## config.mk

```make
export PLATFORM = asap7
export DESIGN_NAME = deserializer_flat
export DESIGN_NICKNAME = d
export VERILOG_FILES = /design/src/rtl/deserializer_if.sv /design/src/rtl/deserializer.sv /design/src/flat_wrapper.sv
export SDC_FILE = /design/constraint.sdc
export NUM_CORES = 1
export LEC_CHECK = 0
export ABC_AREA = 1
export ABC_CLOCK_PERIOD_IN_PS = 160
export BUFFER_PORTS_ARGS = -buffer_cell BUFx2_ASAP7_75t_R
export CAP_MARGIN = 10
export CELL_PAD_IN_SITES_DETAIL_PLACEMENT = 1
export CELL_PAD_IN_SITES_GLOBAL_PLACEMENT = 2
export CORE_MARGIN = 0.75
export CORE_UTILIZATION = 41
export CORNER = BC
export CTS_BUF_LIST = BUFx8_ASAP7_75t_R
export CTS_CLUSTER_SIZE = 14
export DETAILED_ROUTE_END_ITERATION = 12
export PLACE_DENSITY = 0.81
export SLEW_MARGIN = 40
export SYNTH_ARGS = -nofsm -noshare
export SYNTH_HDL_FRONTEND = slang
export SYNTH_SLANG_ARGS = --single-unit
```

## constraint.sdc

```tcl
# times in ps, capacitances in fF
create_clock -name clk -period 160 [get_ports clk]
set_input_delay 32 -clock clk [delete_from_list [all_inputs] [get_ports clk]]
set_output_delay 32 -clock clk [all_outputs]
set_load 1 [all_outputs]
```

## src/rtl/deserializer_if.sv

```systemverilog
// Serial-in / parallel-out bus of the deserializer.
// The master drives serial bits and par_ready; the slave (the deserializer) returns words.
interface deserializer_if #(
  parameter int unsigned WIDTH = 8
);
  logic             ser_i;
  logic             bit_en;
  logic             sof;
  logic             par_ready;
  logic [WIDTH-1:0] par_data;
  logic             par_valid;
  logic             busy;
  logic             frame_err;
  logic             overrun;

  modport master (
    output ser_i, bit_en, sof, par_ready,
    input  par_data, par_valid, busy, frame_err, overrun
  );

  modport slave (
    input  ser_i, bit_en, sof, par_ready,
    output par_data, par_valid, busy, frame_err, overrun
  );
endinterface

```

## src/rtl/deserializer.sv

```systemverilog
// Framed serial-to-parallel receiver with a one-deep ready/valid output register.
// Flags frame errors (sof mid-word) and overruns (completed word dropped).
module deserializer #(
  parameter int unsigned WIDTH     = 8,
  parameter bit          MSB_FIRST = 1'b1
) (
  input  logic          clk,
  input  logic          rst,
  deserializer_if.slave bus
);

  localparam int unsigned CW = (WIDTH > 2) ? $clog2(WIDTH) : 1;
  localparam logic [CW-1:0] LastCnt = CW'(WIDTH - 1);

  typedef enum logic [0:0] {StIdle, StShift} state_e;

  state_e           state_q, state_d;
  logic [WIDTH-1:0] shift_q, shift_d;
  logic [CW-1:0]    cnt_q, cnt_d;
  logic [WIDTH-1:0] data_q, data_d;
  logic             valid_q, valid_d;
  logic             frame_err_q, frame_err_d;
  logic             overrun_q, overrun_d;

  logic [WIDTH-1:0] shifted;
  logic [WIDTH-1:0] first;
  logic             complete;

  always_comb begin
    if (MSB_FIRST) begin
      shifted = {shift_q[WIDTH-2:0], bus.ser_i};
      first   = {{(WIDTH-1){1'b0}}, bus.ser_i};
    end else begin
      shifted = {bus.ser_i, shift_q[WIDTH-1:1]};
      first   = {bus.ser_i, {(WIDTH-1){1'b0}}};
    end
  end

  always_comb begin
    state_d     = state_q;
    shift_d     = shift_q;
    cnt_d       = cnt_q;
    data_d      = data_q;
    valid_d     = valid_q;
    frame_err_d = 1'b0;
    overrun_d   = 1'b0;
    complete    = 1'b0;

    case (state_q)
      StIdle: begin
        if (bus.bit_en && bus.sof) begin
          shift_d = first;
          cnt_d   = CW'(1);
          state_d = StShift;
        end
      end
      StShift: begin
        if (bus.bit_en) begin
          // sof wins over completion: a sof on the last bit aborts the word.
          if (bus.sof) begin
            frame_err_d = 1'b1;
            shift_d     = first;
            cnt_d       = CW'(1);
          end else if (cnt_q == LastCnt) begin
            complete = 1'b1;
            shift_d  = shifted;
            cnt_d    = '0;
            state_d  = StIdle;
          end else begin
            shift_d = shifted;
            cnt_d   = cnt_q + CW'(1);
          end
        end
      end
      default: state_d = StIdle;
    endcase

    if (complete) begin
      // A word held but accepted this cycle frees the register for the new one.
      if (!valid_q || bus.par_ready) begin
        data_d  = shifted;
        valid_d = 1'b1;
      end else begin
        overrun_d = 1'b1;
      end
    end else if (valid_q && bus.par_ready) begin
      valid_d = 1'b0;
    end
  end

  always_ff @(posedge clk or posedge rst) begin
    if (rst) begin
      state_q     <= StIdle;
      shift_q     <= '0;
      cnt_q       <= '0;
      data_q      <= '0;
      valid_q     <= 1'b0;
      frame_err_q <= 1'b0;
      overrun_q   <= 1'b0;
    end else begin
      state_q     <= state_d;
      shift_q     <= shift_d;
      cnt_q       <= cnt_d;
      data_q      <= data_d;
      valid_q     <= valid_d;
      frame_err_q <= frame_err_d;
      overrun_q   <= overrun_d;
    end
  end

  assign bus.par_data  = data_q;
  assign bus.par_valid = valid_q;
  assign bus.busy      = (state_q == StShift);
  assign bus.frame_err = frame_err_q;
  assign bus.overrun   = overrun_q;

endmodule

```

## src/flat_wrapper.sv

```systemverilog
// flat-port wrapper written by rule: the top's interface ports become plain ports
module deserializer_flat 
#(
  parameter int unsigned WIDTH     = 8,
  parameter bit          MSB_FIRST = 1'b1
)
  (clk, rst, bus_ser_i, bus_bit_en, bus_sof, bus_par_ready, bus_par_data, bus_par_valid, bus_busy, bus_frame_err, bus_overrun);
  deserializer_if #(.WIDTH(WIDTH)) bus_i ();
  input  logic clk;
  input  logic rst;
  input wire logic [$bits(bus_i.ser_i)-1:0] bus_ser_i;
  input wire logic [$bits(bus_i.bit_en)-1:0] bus_bit_en;
  input wire logic [$bits(bus_i.sof)-1:0] bus_sof;
  input wire logic [$bits(bus_i.par_ready)-1:0] bus_par_ready;
  output wire logic [$bits(bus_i.par_data)-1:0] bus_par_data;
  output wire logic [$bits(bus_i.par_valid)-1:0] bus_par_valid;
  output wire logic [$bits(bus_i.busy)-1:0] bus_busy;
  output wire logic [$bits(bus_i.frame_err)-1:0] bus_frame_err;
  output wire logic [$bits(bus_i.overrun)-1:0] bus_overrun;
  assign bus_i.ser_i = bus_ser_i;
  assign bus_i.bit_en = bus_bit_en;
  assign bus_i.sof = bus_sof;
  assign bus_i.par_ready = bus_par_ready;
  assign bus_par_data = bus_i.par_data;
  assign bus_par_valid = bus_i.par_valid;
  assign bus_busy = bus_i.busy;
  assign bus_frame_err = bus_i.frame_err;
  assign bus_overrun = bus_i.overrun;
  deserializer #(.WIDTH(WIDTH), .MSB_FIRST(MSB_FIRST)) u_core (.clk(clk), .rst(rst), .bus(bus_i));
endmodule
```

## asap7_excerpts/config.mk

```make
# Some lines of asap7/config.mk
# A value set with ?= is a default, which the design's own settings replace.
export DONT_USE_CELLS          = *x1p*_ASAP7* *xp*_ASAP7*
export DONT_USE_CELLS          += SDF* ICG*
export IO_PLACER_H             ?= M4
export IO_PLACER_V             ?= M5
export PLACE_DENSITY ?= 0.60
export MIN_ROUTING_LAYER       ?= M2
export MIN_CLK_ROUTING_LAYER   ?= M4
export MAX_ROUTING_LAYER       ?= M7
```

## asap7_excerpts/tech.lef

```lef
# Some lines of asap7/lef/asap7_tech_1x_201209.lef
LAYER M1
  TYPE ROUTING ;
  DIRECTION VERTICAL ;
  PITCH 0.036 ;
  WIDTH 0.018 ;
END M1
LAYER M2
  TYPE ROUTING ;
  DIRECTION HORIZONTAL ;
  WIDTH 0.018 ;
  PITCH 0.045 0.036 ;
END M2
LAYER M3
  TYPE ROUTING ;
  DIRECTION VERTICAL ;
  PITCH 0.036 ;
  WIDTH 0.018 ;
END M3
LAYER M4
  TYPE ROUTING ;
  DIRECTION HORIZONTAL ;
  PITCH 0.048 ;
  WIDTH 0.024 ;
END M4
LAYER M5
  TYPE ROUTING ;
  DIRECTION VERTICAL ;
  PITCH 0.048 ;
  WIDTH 0.024 ;
END M5
LAYER M6
  TYPE ROUTING ;
  DIRECTION HORIZONTAL ;
  PITCH 0.064 ;
  WIDTH 0.032 ;
END M6
LAYER M7
  TYPE ROUTING ;
  DIRECTION VERTICAL ;
  PITCH 0.064 ;
  WIDTH 0.032 ;
  TYPE ROUTING ;
  DIRECTION VERTICAL ;
END M7
# Some lines of asap7/lef/asap7sc7p5t_28_R_1x_220121a.lef
SITE asap7sc7p5t
  CLASS CORE ;
  SIZE 0.054 BY 0.270 ;
END asap7sc7p5t
```

## asap7_excerpts/setRC.tcl

```tcl
# Some lines of asap7/setRC.tcl
# kohm/um and fF/um, for estimates until the routed wires are extracted.
set_layer_rc -layer M2 -resistance 4.62311E-02 -capacitance 1.84542E-01
set_layer_rc -layer M3 -resistance 3.63251E-02 -capacitance 1.53955E-01
set_layer_rc -layer M4 -resistance 2.03083E-02 -capacitance 1.89434E-01
set_layer_rc -layer M5 -resistance 1.93005E-02 -capacitance 1.71593E-01
set_layer_rc -layer M6 -resistance 1.18619E-02 -capacitance 1.76146E-01
set_layer_rc -layer M7 -resistance 1.25311E-02 -capacitance 1.47030E-01
set_wire_rc -signal -resistance 3.23151E-02 -capacitance 1.73323E-01
set_wire_rc -clock -resistance 5.13971E-02 -capacitance 1.44549E-01
```

## asap7_excerpts/cells.lib

```liberty
/* Excerpt of the cell library that the flow read, with its values unchanged. Cells: for some kinds
   of gate, the type with the most total area after synthesis of run 1. Some cells of the worst
   setup path after layout of run 1 are included. Some of that path's arcs have their delay table,
   in full. The other tables are samples, cut to their first index points. Units and nominal
   conditions, the same in each file, are given once. Other cells, attributes and tables are
   omitted. */
/* asap7/lib/NLDM/asap7sc7p5t_AO_RVT_FF_nldm_211120.lib.gz */
library (asap7sc7p5t_AO_RVT_FF_nldm_211120) {
  delay_model : table_lookup;
  capacitive_load_unit (1,ff);
  leakage_power_unit : "1pW";
  time_unit : "1ps";
  voltage_unit : "1V";
  nom_temperature : 0;
  nom_voltage : 0.77;
  operating_conditions (PVT_0P77V_0C) {
    process : 1;
    temperature : 0;
    voltage : 0.77;
  }
  cell (AO22x1_ASAP7_75t_R) {
    area : 0.13122;
    leakage_power () {
      value : 71.8776;
    }
    pin (Y) {
      direction : output;
      function : "(A1 * A2) + (B1 * B2)";
    }
    pin (A1) {
      direction : input;
      capacitance : 0.415121;
    }
    pin (A2) {
      direction : input;
      capacitance : 0.451093;
    }
    pin (B1) {
      direction : input;
      capacitance : 0.439486;
    }
    pin (B2) {
      direction : input;
      capacitance : 0.466129;
    }
  }
}
/* asap7/lib/NLDM/asap7sc7p5t_INVBUF_RVT_FF_nldm_220122.lib.gz */
library (asap7sc7p5t_INVBUF_RVT_FF_nldm_211120) {
  cell (INVx1_ASAP7_75t_R) {
    area : 0.04374;
    leakage_power () {
      value : 32.6162;
    }
    pin (Y) {
      direction : output;
      function : "!A";
    }
    pin (A) {
      direction : input;
      capacitance : 0.683716;
    }
  }
}
/* asap7/lib/NLDM/asap7sc7p5t_OA_RVT_FF_nldm_211120.lib.gz */
library (asap7sc7p5t_OA_RVT_FF_nldm_211120) {
  cell (OAI21x1_ASAP7_75t_R) {
    area : 0.11664;
    leakage_power () {
      value : 91.5746;
    }
    pin (Y) {
      direction : output;
      function : "(!A1 * !A2) + (!B)";
    }
    pin (A1) {
      direction : input;
      capacitance : 1.23921;
    }
    pin (A2) {
      direction : input;
      capacitance : 1.07892;
    }
    pin (B) {
      direction : input;
      capacitance : 1.37889;
    }
  }
}
/* asap7/lib/NLDM/asap7sc7p5t_SIMPLE_RVT_FF_nldm_211120.lib.gz */
library (asap7sc7p5t_SIMPLE_RVT_FF_nldm_250407) {
  lu_table_template (delay_template_7x7) {
    variable_1 : input_net_transition;
    variable_2 : total_output_net_capacitance;
  }
  power_lut_template (power_template_7x7) {
    variable_1 : input_transition_time;
    variable_2 : total_output_net_capacitance;
  }
  cell (NAND2x2_ASAP7_75t_R) {
    area : 0.1458;
    cell_leakage_power : 146.047;
    leakage_power () {
      value : 146.047;
    }
    pin (Y) {
      direction : output;
      function : "(!A) + (!B)";
      timing () {
        related_pin : "B";
        timing_sense : negative_unate;
        timing_type : combinational;
        cell_fall (delay_template_7x7) {
          index_1 ("5, 10, 20, 40, 80, 160, 320");
          index_2 ("1.44, 2.88, 5.76, 11.52, 23.04, 46.08, 92.16");
          values ( \
            "5.19586, 6.74077, 9.7204, 15.5943, 27.2733, 50.5912, 97.2108", \
            "6.33679, 8.18775, 11.2237, 17.1119, 28.8092, 52.1383, 98.758", \
            "7.66387, 10.1078, 13.9841, 20.1783, 31.9038, 55.2383, 101.869", \
            "9.16517, 12.4305, 17.5801, 25.558, 38.0818, 61.4642, 108.167", \
            "10.6479, 14.888, 21.7986, 32.4248, 48.6971, 73.8867, 120.57", \
            "11.4928, 17.1735, 26.2761, 40.5253, 62.1803, 94.8745, 145.462", \
            "10.3385, 17.9382, 30.049, 48.7805, 77.8976, 121.511, 187.362" \
          );
        }
      }
      internal_power () {
        related_pin : "B";
        rise_power (power_template_7x7) {
          index_1 ("5, 10");
          index_2 ("1.44, 2.88");
          values ( \
            "0.521986, 0.56966", \
            "0.476552, 0.518152" \
          );
        }
      }
    }
    pin (A) {
      direction : input;
      capacitance : 2.09909;
    }
    pin (B) {
      direction : input;
      capacitance : 2.22176;
    }
  }
}
/* asap7/lib/NLDM/asap7sc7p5t_SEQ_RVT_FF_nldm_220123.lib */
library (asap7sc7p5t_SEQ_RVT_FF_nldm_220123) {
  lu_table_template (delay_template_7x7) {
    variable_1 : input_net_transition;
    variable_2 : total_output_net_capacitance;
  }
  power_lut_template (passive_power_template_7x1) {
    variable_1 : input_transition_time;
  }
  cell (DFFASRHQNx1_ASAP7_75t_R) {
    area : 0.37908;
    leakage_power () {
      value : 190.671;
    }
    pin (QN) {
      direction : output;
      function : "IQN";
      timing () {
        related_pin : "CLK";
        timing_sense : non_unate;
        timing_type : rising_edge;
        cell_fall (delay_template_7x7) {
          index_1 ("5, 10, 20, 40, 80, 160, 320");
          index_2 ("0.72, 1.44, 2.88, 5.76, 11.52, 23.04, 46.08");
          values ( \
            "36.5224, 40.4407, 46.7566, 56.3899, 71.9257, 99.6584, 153.253", \
            "38.0546, 41.9779, 48.2945, 57.9249, 73.4601, 101.169, 154.744", \
            "40.8568, 44.7739, 51.0991, 60.73, 76.2625, 103.966, 157.508", \
            "45.0069, 48.9207, 55.2367, 64.8754, 80.4174, 108.155, 161.747", \
            "50.5199, 54.4289, 60.7485, 70.3828, 85.9414, 113.695, 167.257", \
            "57.7569, 61.6462, 67.9493, 77.5765, 93.1119, 120.851, 174.49", \
            "66.8251, 70.6945, 76.9778, 86.5942, 102.135, 129.85, 183.41" \
          );
        }
      }
    }
    pin (CLK) {
      direction : input;
      capacitance : 0.503152;
      internal_power () {
        when : "(!D * !RESETN * !SETN * !QN)";
        rise_power (passive_power_template_7x1) {
          index_1 ("5, 10");
          values ( \
            "0.3345, 0.32966" \
          );
        }
      }
    }
    pin (D) {
      direction : input;
      capacitance : 0.623429;
    }
    pin (RESETN) {
      direction : input;
      capacitance : 0.802909;
    }
    pin (SETN) {
      direction : input;
      capacitance : 1.16446;
    }
    ff (IQN,IQNN) {
      clear : "!SETN";
      clocked_on : "CLK";
      next_state : "!D";
      preset : "!RESETN";
    }
  }
}
```

---- Cells and area after synthesis of run 1, for the excerpt's cell types ----
cells by type
  cell              number  area (um^2)
  DFFASRHQNx1       22      8.340
  NAND2x2           10      1.458
  OAI21x1           9       1.050
  INVx1             23      1.006
  AO22x1            6       0.787
  other types (16)  36      4.243
  total             106     16.884

---- Cell delays on the worst setup path of the routed design of run 1 ----
Loads are pin plus wire capacitance. Wire resistance can move a delay away from a plain table lookup.
launch
  path kind ............................... register to register
  clock arrival at the launching flip-flop .. 34.2 ps
arc by arc
  cell         pins     transitions  wire delay to the input (ps)  input transition (ps)  fanout  output load (fF)  arc delay (ps)
  DFFASRHQNx1  CLK->QN  rise->fall   0.0                           12.3                   2       3.02              49.3
  BUFx6f       A->Y     fall->fall   0.3                           28.0                   3       6.35              20.0
  NOR2x2       A->Y     fall->rise   0.3                           9.8                    2       3.59              10.8
  NAND2x2      B->Y     rise->fall   0.4                           18.2                   1       2.16              8.5
  NOR2x2       A->Y     fall->rise   0.2                           11.2                   8       12.71             21.9
  NAND3x1      A->Y     rise->fall   3.2                           44.5                   1       2.39              15.7
  NAND2x2      B->Y     fall->rise   0.2                           23.0                   1       0.69              9.1
end of the path
  arrival time ............................ 174.1 ps
  required time ........................... 181.2 ps
  path slack .............................. 7.1 ps

==> results.yml, run 1 <==
sta:
  tightest_slew_ps: 52.0
  finalClockSkew_ps: 1.33
  setup-tns-final_ps: 0
  rsz0062_at_grt: "false"
  period_minus_slack_ps: 153
  timing.fmax_mhz: 6540
  finalSetupViolCount: 0
  max-slew-margin-rel_pct: 83.7
  fin_ws_ps: 7.07
  whs_ps: 14.3
  drv_slew: 0
  hold_viol_final: 0
  min_period_over_period_pct: 95.6
synth:
  netlist_top_cells_count: "INVx1 (23), DFFASRHQNx1 (22), NAND2x2 (10), OAI21x1 (9), NAND3x1 (8)"
  synth_seq_area_share_pct: 49.4
  syn_inst: 106
  syn_area_per_cell_um2: 0.159
  yosysTopAreaCell: "DFFASRHQNx1"
  yosysMostFrequentCell: "INVx1"
  synth_area_leaders: "DFFASRHQNx1 (49%), NAND2x2 (8.6%), NAND3x1 (7.6%)"
  ys_dominant_reg_cell: "DFFASRHQNx1"
  synth_top_cell_area_share_pct: 49.4
  ys_seq_elements: 22
  yosys_warnings: 1
  ys_async_sr_fraction_pct: 100
  syn_area_um2: 16.9
  synth_cell_type_count: 21
floorplan:
  core_area_um2: 39.6
  initial_core_util_pct: 42.7
  ios: 18
  fp.dieH_um: 7.92
  rows: 23
  fp.dieW_um: 7.92
  die_area_um2: 62.7
worst_setup_path:
  r2r_cells: 6
  end_kind: "register"
  cp_slowest_cell: "DFFASRHQNx1"
  path_cells: "BUFx6f, NOR2x2, NAND2x2, NOR2x2, NAND3x1, NAND2x2"
  crit_start: "u_core.bus.busy"
  r2r_slack_ps: 7
  worstSetupStartpointType: "register"
  criticalPathCategory: "reg2reg"
  path_delay_family: "simple AND/OR/NAND/NOR gates"
  cp.required_ps: 181
  crit_fanout: 8
  r2r_end: "u_core.bus.par_data[0]"
  cpPeakStageDelay_ps: 49
  worst-path-buf-inv: 1
  reg2reg_from: "u_core.bus.busy"
  arrival_ps: 174
worst_hold_path:
  min_from: "bus_ser_i"
  hold_depth: 2
  min_to: "u_core.shift_q[0]"
  hp-class: "in2reg"
pwr:
  swShare_pct: 34.4
  pwr-share-clk_pct: 30.6
  combPwrFrac_pct: 29.5
  p_switching_w: 0.000177
  p_leak_nw: 9.47
  ir_drop_mv: 6.74
  pwr-share-seq_pct: 39.9
  p_int_w: 0.000337
  power_density_nw_per_um2: 24200
status:
  status: "finished clean"
cells_and_area:
  fin_util_pct: 53.7
  multi_input_area_um2: 7.12
  nFillCells: 268
  nNetsFinal: 158
  regArea_um2: 8.34
  area_growth_pct: 25.8
  drive_gt1_share_pct: 29.1
  diodes: 0
route:
  via_count: 999
  via_per_inst: 5.07
  wl_m3_um: 138
  m2Wirelength_um: 101
  dr.pass1.iters: 2
  drc_errors: 0
  wl_per_cell_um: 1.35
  postRouteAntennaNets: 0
  drt-total-wl_um: 265
  first_iter_violations: 3
  m4_length_um: 16
global_routing:
  grt-ovfl-total: 0
  grt_max_degree: 23
  grt_pass1_vias: 1093
  grt_pass1_wl_um: 472
  grt_usage_pct: 6.24
clock_tree:
  cts.sink_count: 22
  clockBufferDepth: 2
  clk_latency_ps: 34
  cts_made_buffers: 3
  cts-root-buf: "BUFx8"
  clkTransAtPathRegs_ps: 13
  cts_tree: "built"
  htreeDepth: 1
placement:
  place_hpwl_um: 207
  dp_slack_ps: 6.74
  place.port_buffers: 17
  gp_congestion: 0.488
job:
  maxCapViolCount: 0
==> cells by family (layout without fill, tap and decap cells) <==
| kind of cell | Yosys count | count (layout) | share of synthesized area (%) |
|---|---|---|---|
| DFF | 22 | 22 | 49.4 |
| other | 1 | 22 | 0.259 |
| buffers and inverters | 27 | 51 | 8.20 |
| and+or+nand+nor | 34 | 34 | 27.2 |
| AOI/OAI and AO/OA | 22 | 22 | 14.9 |
==> layer usage <==
metal	GRT usage (%)	part of all wire, %
M5	2.42	3.4
M7	0	0
M2	12.7	38
M6	0	0
M3	13.7	52
M4	1.53	6.0
==> cell usage in the layout (no fill, tap or decap) <==
cell	synthesis	routed
INVx1	23	23
DFFASRHQNx1	22	22
TIEHIx1	1	22
BUFx2	0	17
NAND2x2	10	10
OAI21x1	9	9
NAND3x1	8	8
AO22x1	6	6
NAND2x1	5	5
AO21x1	4	4
NOR2x2	3	3
NOR2x1	3	3
BUFx8	0	3
BUFx3	0	3
INVx3	1	2
AOI21x1	2	2
AND3x1	2	2
INVx2	1	1
INVx5	1	1
NOR3x2	1	1
NOR3x1	1	1
AND2x2	1	1
OA21x2	1	1
BUFx6f	1	1
==> area by class of cell <==
class,count,share of cell area [%]
Sequential cell,22,39.3
Multi-Input combinational cell,56,33.5
Timing Repair Buffer,21,7.76
Tap cell,46,6.31
Inverter,26,5.83
Tie cell,22,4.53
Clock buffer,3,2.47
Clock inverter,1,0.343
==> state kept, by name, indices dropped and copies added, names as in the netlist <==
signal,count
u_core.bus.overrun,1
u_core.shift_q,7
u_core.bus.par_data,8
u_core.cnt_q,3
u_core.bus.par_valid,1
u_core.bus.busy,1
u_core.bus.frame_err,1
==> per-stage QoR <==
stage,area (um^2),power [W],instances
2_1_floorplan,17.8,0.000322,127
3_3_place_gp,20.5,0.000354,192
3_5_place_dp,20.5,0.000357,192
4_1_cts,21.2,0.000519,197
5_1_grt,21.2,0.000535,197
6_report,21.2,0.000514,197
==> worst max path at each step <==
stage	end	slack (ps)	cells after the start
2_1_floorplan	u_core.bus.par_data[0]	12	4
3_3_place_gp	u_core.bus.par_data[7]	11	4
3_5_place_dp	u_core.bus.par_data[2]	7	5
4_1_cts	u_core.bus.par_data[2]	7	6
5_1_grt	u_core.bus.par_data[2]	2	6
6_report	u_core.bus.par_data[0]	7	6
==> power groups by stage <==
| stage | sequential (W) | clock, W | combinational [W] |
|---|---|---|---|
| 5_1_grt | 0.000207 | 0.000167 | 0.000162 |
| 4_1_cts | 0.000205 | 0.000160 | 0.000153 |
| 3_5_place_dp | 0.000211 | 0 | 0.000146 |
| 6_report | 0.000205 | 0.000158 | 0.000152 |
| 2_1_floorplan | 0.000209 | 0 | 0.000113 |
| 3_3_place_gp | 0.000210 | 0 | 0.000144 |
==> worst reg2reg max path, delay by kind of cell, from the launching register on <==
kind / cells / stage delay [ps]
DFF: 1 / 49
buffers and inverters: 1 / 20
and+or+nand+nor: 5 / 70
==> timing repair <==
| item | in CTS | in global routing |
|---|---|---|
| hold buffers | 0 | 0 |
| resized for setup | 0 | 0 |
| setup buffers | 1 | 0 |
| setup endpoints to repair | 1 | 0 |
Note: power is estimated with default switching activity, not from simulation.
==> run 2, diff against run 1 <==
ABC_AREA = not set   (was 1)
CORE_UTILIZATION = 40   (was 41)
PLACE_DENSITY = 0.8   (was 0.81)
==> results.yml, run 2 <==
worst_setup_path:
  reg2reg_from: "u_core.cnt_q[2]"
  r2r_end: "u_core.bus.par_data[6]"
  worstSetupStartpointType: "register"
  path_cells: "NOR3x2, AND5x2, NAND2x1, OA21x2"
  cp_slowest_cell: "DFFASRHQNx1"
  crit_fanout: 8
  arrival_ps: 168
  end_kind: "register"
  r2r_cells: 4
  r2r_slack_ps: 14
  criticalPathCategory: "reg2reg"
  cpPeakStageDelay_ps: 56
  cp.required_ps: 182
placement:
  gp_congestion: 0.483
  place.port_buffers: 17
  place_hpwl_um: 183
  post-place-cells: 179
clock_tree:
  clkTransAtPathRegs_ps: 13
  cts_tree: "built"
  cts_setup_buffers: 0
  cts_made_buffers: 3
  cts.sink_count: 22
  cts-root-buf: "BUFx8"
  postCtsHoldBufs: 0
  htreeDepth: 1
  clockBufferDepth: 2
  clk_latency_ps: 34
route:
  via_count: 975
  drt-total-wl_um: 261
  dr.pass1.iters: 3
  drc_errors: 0
  via_per_inst: 5.30
  postRouteAntennaNets: 0
  first_iter_violations: 6
  wl_per_cell_um: 1.42
floorplan:
  rows: 22
  ios: 18
  initial_core_util_pct: 41.3
  fp.dieW_um: 7.62
  core_area_um2: 36.2
  die_area_um2: 58.0
  fp.dieH_um: 7.62
synth:
  syn_area_per_cell_um2: 0.159
  ys_async_sr_fraction_pct: 100
  yosysMostFrequentCell: "DFFASRHQNx1"
  netlist_top_cells_count: "DFFASRHQNx1 (22), INVx1 (16), OA21x2 (12), NAND2x1 (10), OAI22x1 (6)"
  syn_area_um2: 15.0
  ys_seq_elements: 22
  synth_area_leaders: "DFFASRHQNx1 (56%), OA21x2 (8.2%), NAND2x1 (5.8%)"
  synth_cell_type_count: 23
  yosys_warnings: 1
  syn_inst: 94
  synth_top_cell_area_share_pct: 55.8
  yosysTopAreaCell: "DFFASRHQNx1"
  synth_seq_area_share_pct: 55.8
  ys_dominant_reg_cell: "DFFASRHQNx1"
status:
  status: "finished clean"
worst_hold_path:
  min_from: "bus_sof"
  min_to: "u_core.bus.busy"
  hold_depth: 3
  hp-class: "in2reg"
sta:
  rsz0062_at_grt: "false"
  finalSetupViolCount: 0
  setup-tns-final_ps: 0
  min_period_over_period_pct: 91.4
  timing.fmax_mhz: 6840
  whs_ps: 12.1
  hold_viol_final: 0
  drv_slew: 0
  period_minus_slack_ps: 146
  finalClockSkew_ps: 1.82
  tightest_slew_ps: 49.8
  max-slew-margin-rel_pct: 84.5
global_routing:
  grt_pass1_vias: 945
  grt_usage_pct: 5.73
  grt_max_degree: 23
  grt-ovfl-total: 0
  grt_pass1_wl_um: 417
cells_and_area:
  fin_util_pct: 53.9
  nNetsFinal: 147
  area_growth_pct: 30.7
  regArea_um2: 8.34
  drive_gt1_share_pct: 35.7
  multi_input_area_um2: 5.38
  nFillCells: 260
  diodes: 0
  largest_register_ffs: 8
  layout.cells.non_filler: 184
  final_cell_mix: "DFFASRHQNx1 (22), TIEHIx1 (22), BUFx2 (17)"
pwr:
  ir_drop_mv: 7.20
  power.total_w: 0.000748
  p_leak_nw: 8.48
  power_density_nw_per_um2: 38200
job:
  maxCapViolCount: 0
## run 2: changes by cell type in the layout (fill, tap and decap cells not counted), moves of 2 or more
cell,previous run,this run
INVx2,1,3
INVx1,23,16
AND5x2,0,2
OAI22x1,0,6
NAND3x1,8,0
BUFx3,3,8
NAND2x2,10,0
OAI21x1,9,2
NOR2x2,3,0
OR3x1,0,2
AO22x1,6,0
NAND2x1,5,10
OA21x2,1,12
## run 2: cell type report
type | count | area share [%]
well taps | 44 | 6.56
tie cells | 22 | 4.92
clock buffers | 4 | 3.58
repair buffers | 25 | 9.92
multi-input cells | 47 | 27.5
inverters | 20 | 4.85
flip-flops and latches | 22 | 42.7
## run 2: repair_timing
action,CTS,global route
setup endpoints to repair,0,1
hold endpoints to repair,0,0
gates resized for setup,0,1
## run 2: cells by family after synthesis
group	after synthesis	share of synthesized area (%)
compound gates	26	19.5
buf+inv	25	9.94
flops	22	55.8
other cells	1	0.292
simple gates	20	14.5
## run 2: how the worst max path moves through the flow
stage / start / to / slack [ps] / depth (start not counted)
after CTS: u_core.cnt_q[2] / u_core.bus.par_data[4] / 5 / 3
after detailed placement: u_core.cnt_q[2] / u_core.bus.par_data[7] / 7 / 3
after global routing: u_core.bus.par_valid / bus_par_valid / 9 / 3
after global placement: u_core.cnt_q[2] / u_core.bus.par_data[7] / 10 / 3
after floorplan: u_core.bus.busy / u_core.bus.par_data[4] / 0.1 / 4
final: u_core.cnt_q[2] / u_core.bus.par_data[6] / 14 / 4
## run 2: metrics by stage
stage	cell area, um^2	setup WS, ps
2_1_floorplan	15.9	0.126
3_3_place_gp	18.6	10.2
3_5_place_dp	18.6	6.77
4_1_cts	19.3	5.32
5_1_grt	19.6	8.52
6_report	19.6	13.7
## run 2: critical path: cells and delay by family (launching register included)
family | cells | cell delay, ps
flip-flops | 1 | 56
AO/OA/AOI/OAI | 1 | 17
AND/OR/NAND/NOR | 3 | 59
## run 2: layer usage
layer | up-vias | global-route usage, % | routed length [um]
M7 | - | 0 | 0
M3 | 33 | 11.8 | 131
M2 | 561 | 12.0 | 105
M4 | 10 | 2.15 | 16
M6 | 0 | 0 | 0
M5 | 0 | 2.05 | 7
M1 | 371 | - | -
## run 2: power by group
part | internal (W) | total (W) | switching (W)
Sequential | 0.000262 | 0.000306 | 0.0000441
Clock | 0.000113 | 0.000180 | 0.0000669
Combinational | 0.000136 | 0.000262 | 0.000126
Total | 0.000511 | 0.000748 | 0.000237
==> run 3, diff against run 2 <==
ABC_CLOCK_PERIOD_IN_PS = 180   (was 160)
CORE_UTILIZATION = 43   (was 40)
PLACE_DENSITY = 0.85   (was 0.8)
clock period = 180 ps   (was 160 ps; I/O delays follow)
==> results.yml, run 3 (synthesis gave the netlist of run 2 again) <==
pwr:
  ir_drop_mv: 19.7
  combPwrFrac_pct: 34.3
  pwr-share-clk_pct: 22.1
  p_switching_w: 0.000206
  power_density_nw_per_um2: 33700
  p_int_w: 0.000422
  pwr-share-seq_pct: 43.6
  p_leak_nw: 7.79
  swShare_pct: 32.8
placement:
  post-place-cells: 172
  place.port_buffers: 17
  place_hpwl_um: 183
  place_area_um2: 18.1
  gp_congestion: 0.467
sta:
  finalClockSkew_ps: 1.76
  setup-tns-final_ps: 0
  hold_viol_final: 0
  tightest_slew_ps: 134
  period_minus_slack_ps: 167
  min_period_over_period_pct: 92.8
  finalSetupViolCount: 0
  max-slew-margin-rel_pct: 58.1
  drv_slew: 0
  whs_ps: 17.1
  rsz0062_at_grt: "false"
  timing.fmax_mhz: 5990
route:
  dr.pass1.iters: 4
  drc_errors: 0
  via_count: 905
  via_per_inst: 5.14
  drt-total-wl_um: 233
  first_iter_violations: 42
  wl_per_cell_um: 1.32
  postRouteAntennaNets: 0
status:
  status: "finished clean"
cells_and_area:
  drive_gt1_share_pct: 32.8
  largest_register_ffs: 8
  final_cell_mix: "DFFASRHQNx1 (22), TIEHIx1 (22), BUFx2 (17)"
  nNetsFinal: 141
  fin_util_pct: 55.9
  layout.cells.non_filler: 176
  postLayoutCellArea_um2: 18.7
  diodes: 0
  area_growth_pct: 24.8
clock_tree:
  cts_made_buffers: 3
  postCtsHoldBufs: 0
  ctsResizeCount: 0
  cts-root-buf: "BUFx8"
  htreeDepth: 1
  cts.sink_count: 22
  clkTransAtPathRegs_ps: 12
  cts_setup_buffers: 0
  clockBufferDepth: 2
  cts_tree: "built"
  clk_latency_ps: 34
worst_setup_path:
  arrival_ps: 188
  cp.required_ps: 201
  criticalPathCategory: "reg2reg"
  cpPeakStageDelay_ps: 55
  crit_fanout: 16
  end_kind: "register"
  path_cells: "NOR3x2, AND5x2, NAND2x1, OA21x2"
  cp_slowest_cell: "DFFASRHQNx1"
  worstSetupStartpointType: "register"
  path_delay_family: "simple AND/OR/NAND/NOR gates"
  worst-path-buf-inv: 0
floorplan:
  ios: 18
  initial_core_util_pct: 44.8
  core_area_um2: 33.4
  fp.dieH_um: 7.40
  die_area_um2: 54.7
  rows: 21
  fp.dieW_um: 7.40
global_routing:
  grt_pass1_vias: 841
  grt_usage_pct: 6.00
  grt_pass1_wl_um: 387
  grt-ovfl-total: 0
  grt_max_degree: 23
worst_hold_path:
  hp-class: "in2reg"
job:
  maxCapViolCount: 0
## run 3: cell types whose count changed in the layout (fill, tap and decap cells not counted), sizes merged
cell  previous run  this run
INV             20        21
AND5             2         1
BUF             29        23
## run 3: metrics by stage
step | total power (W) | setup WS, ps
4_1_cts | 0.000634 | 14.0
5_1_grt | 0.000655 | 7.04
2_1_floorplan | 0.000431 | 15.7
6_report | 0.000628 | 13.0
3_3_place_gp | 0.000491 | 18.3
3_5_place_dp | 0.000496 | 15.6
## run 3: per-layer routing
layer	wire length [um]	vias to the layer above	global-route usage, %
M1	-	355	-
M2	97	500	14.5
M3	107	37	11.2
M4	17	13	1.93
M5	10	0	2.19
M6	0	0	0
M7	0	-	0
## run 3: layout make-up
class                           count  area (um^2)
Clock buffer                        3        0.525
Fill cell                         233         14.7
Sequential cell                    22         8.34
Inverter                           20        0.948
Tie cell                           22        0.962
Multi-Input combinational cell     46         5.09
Timing Repair Buffer               20         1.50
Clock inverter                      1       0.0729
Tap cell                           42         1.22
## run 3: worst paths after layout
path	depth (start not counted)	end	from	slack [ps]
setup / recovery	4	u_core.bus.par_data[1]	u_core.cnt_q[1]	13
hold / removal	2	u_core.shift_q[3]	bus_sof	17
setup reg to reg	4	u_core.bus.par_data[1]	u_core.cnt_q[1]	13
hold reg to reg	1	u_core.shift_q[6]	u_core.shift_q[6]	42
max in group asynchronous	2	u_core.shift_q[0]	rst	126
min in group asynchronous	2	u_core.cnt_q[2]	rst	34
## run 3: power by group through the flow
stage               clock network (W)  logic (W)  registers, W
detailed placement                  0   0.000217      0.000278
global placement                    0   0.000215      0.000277
global route                 0.000146   0.000229      0.000279
CTS                          0.000140   0.000218      0.000275
finish                       0.000139   0.000216      0.000274
floorplan                           0   0.000153      0.000278
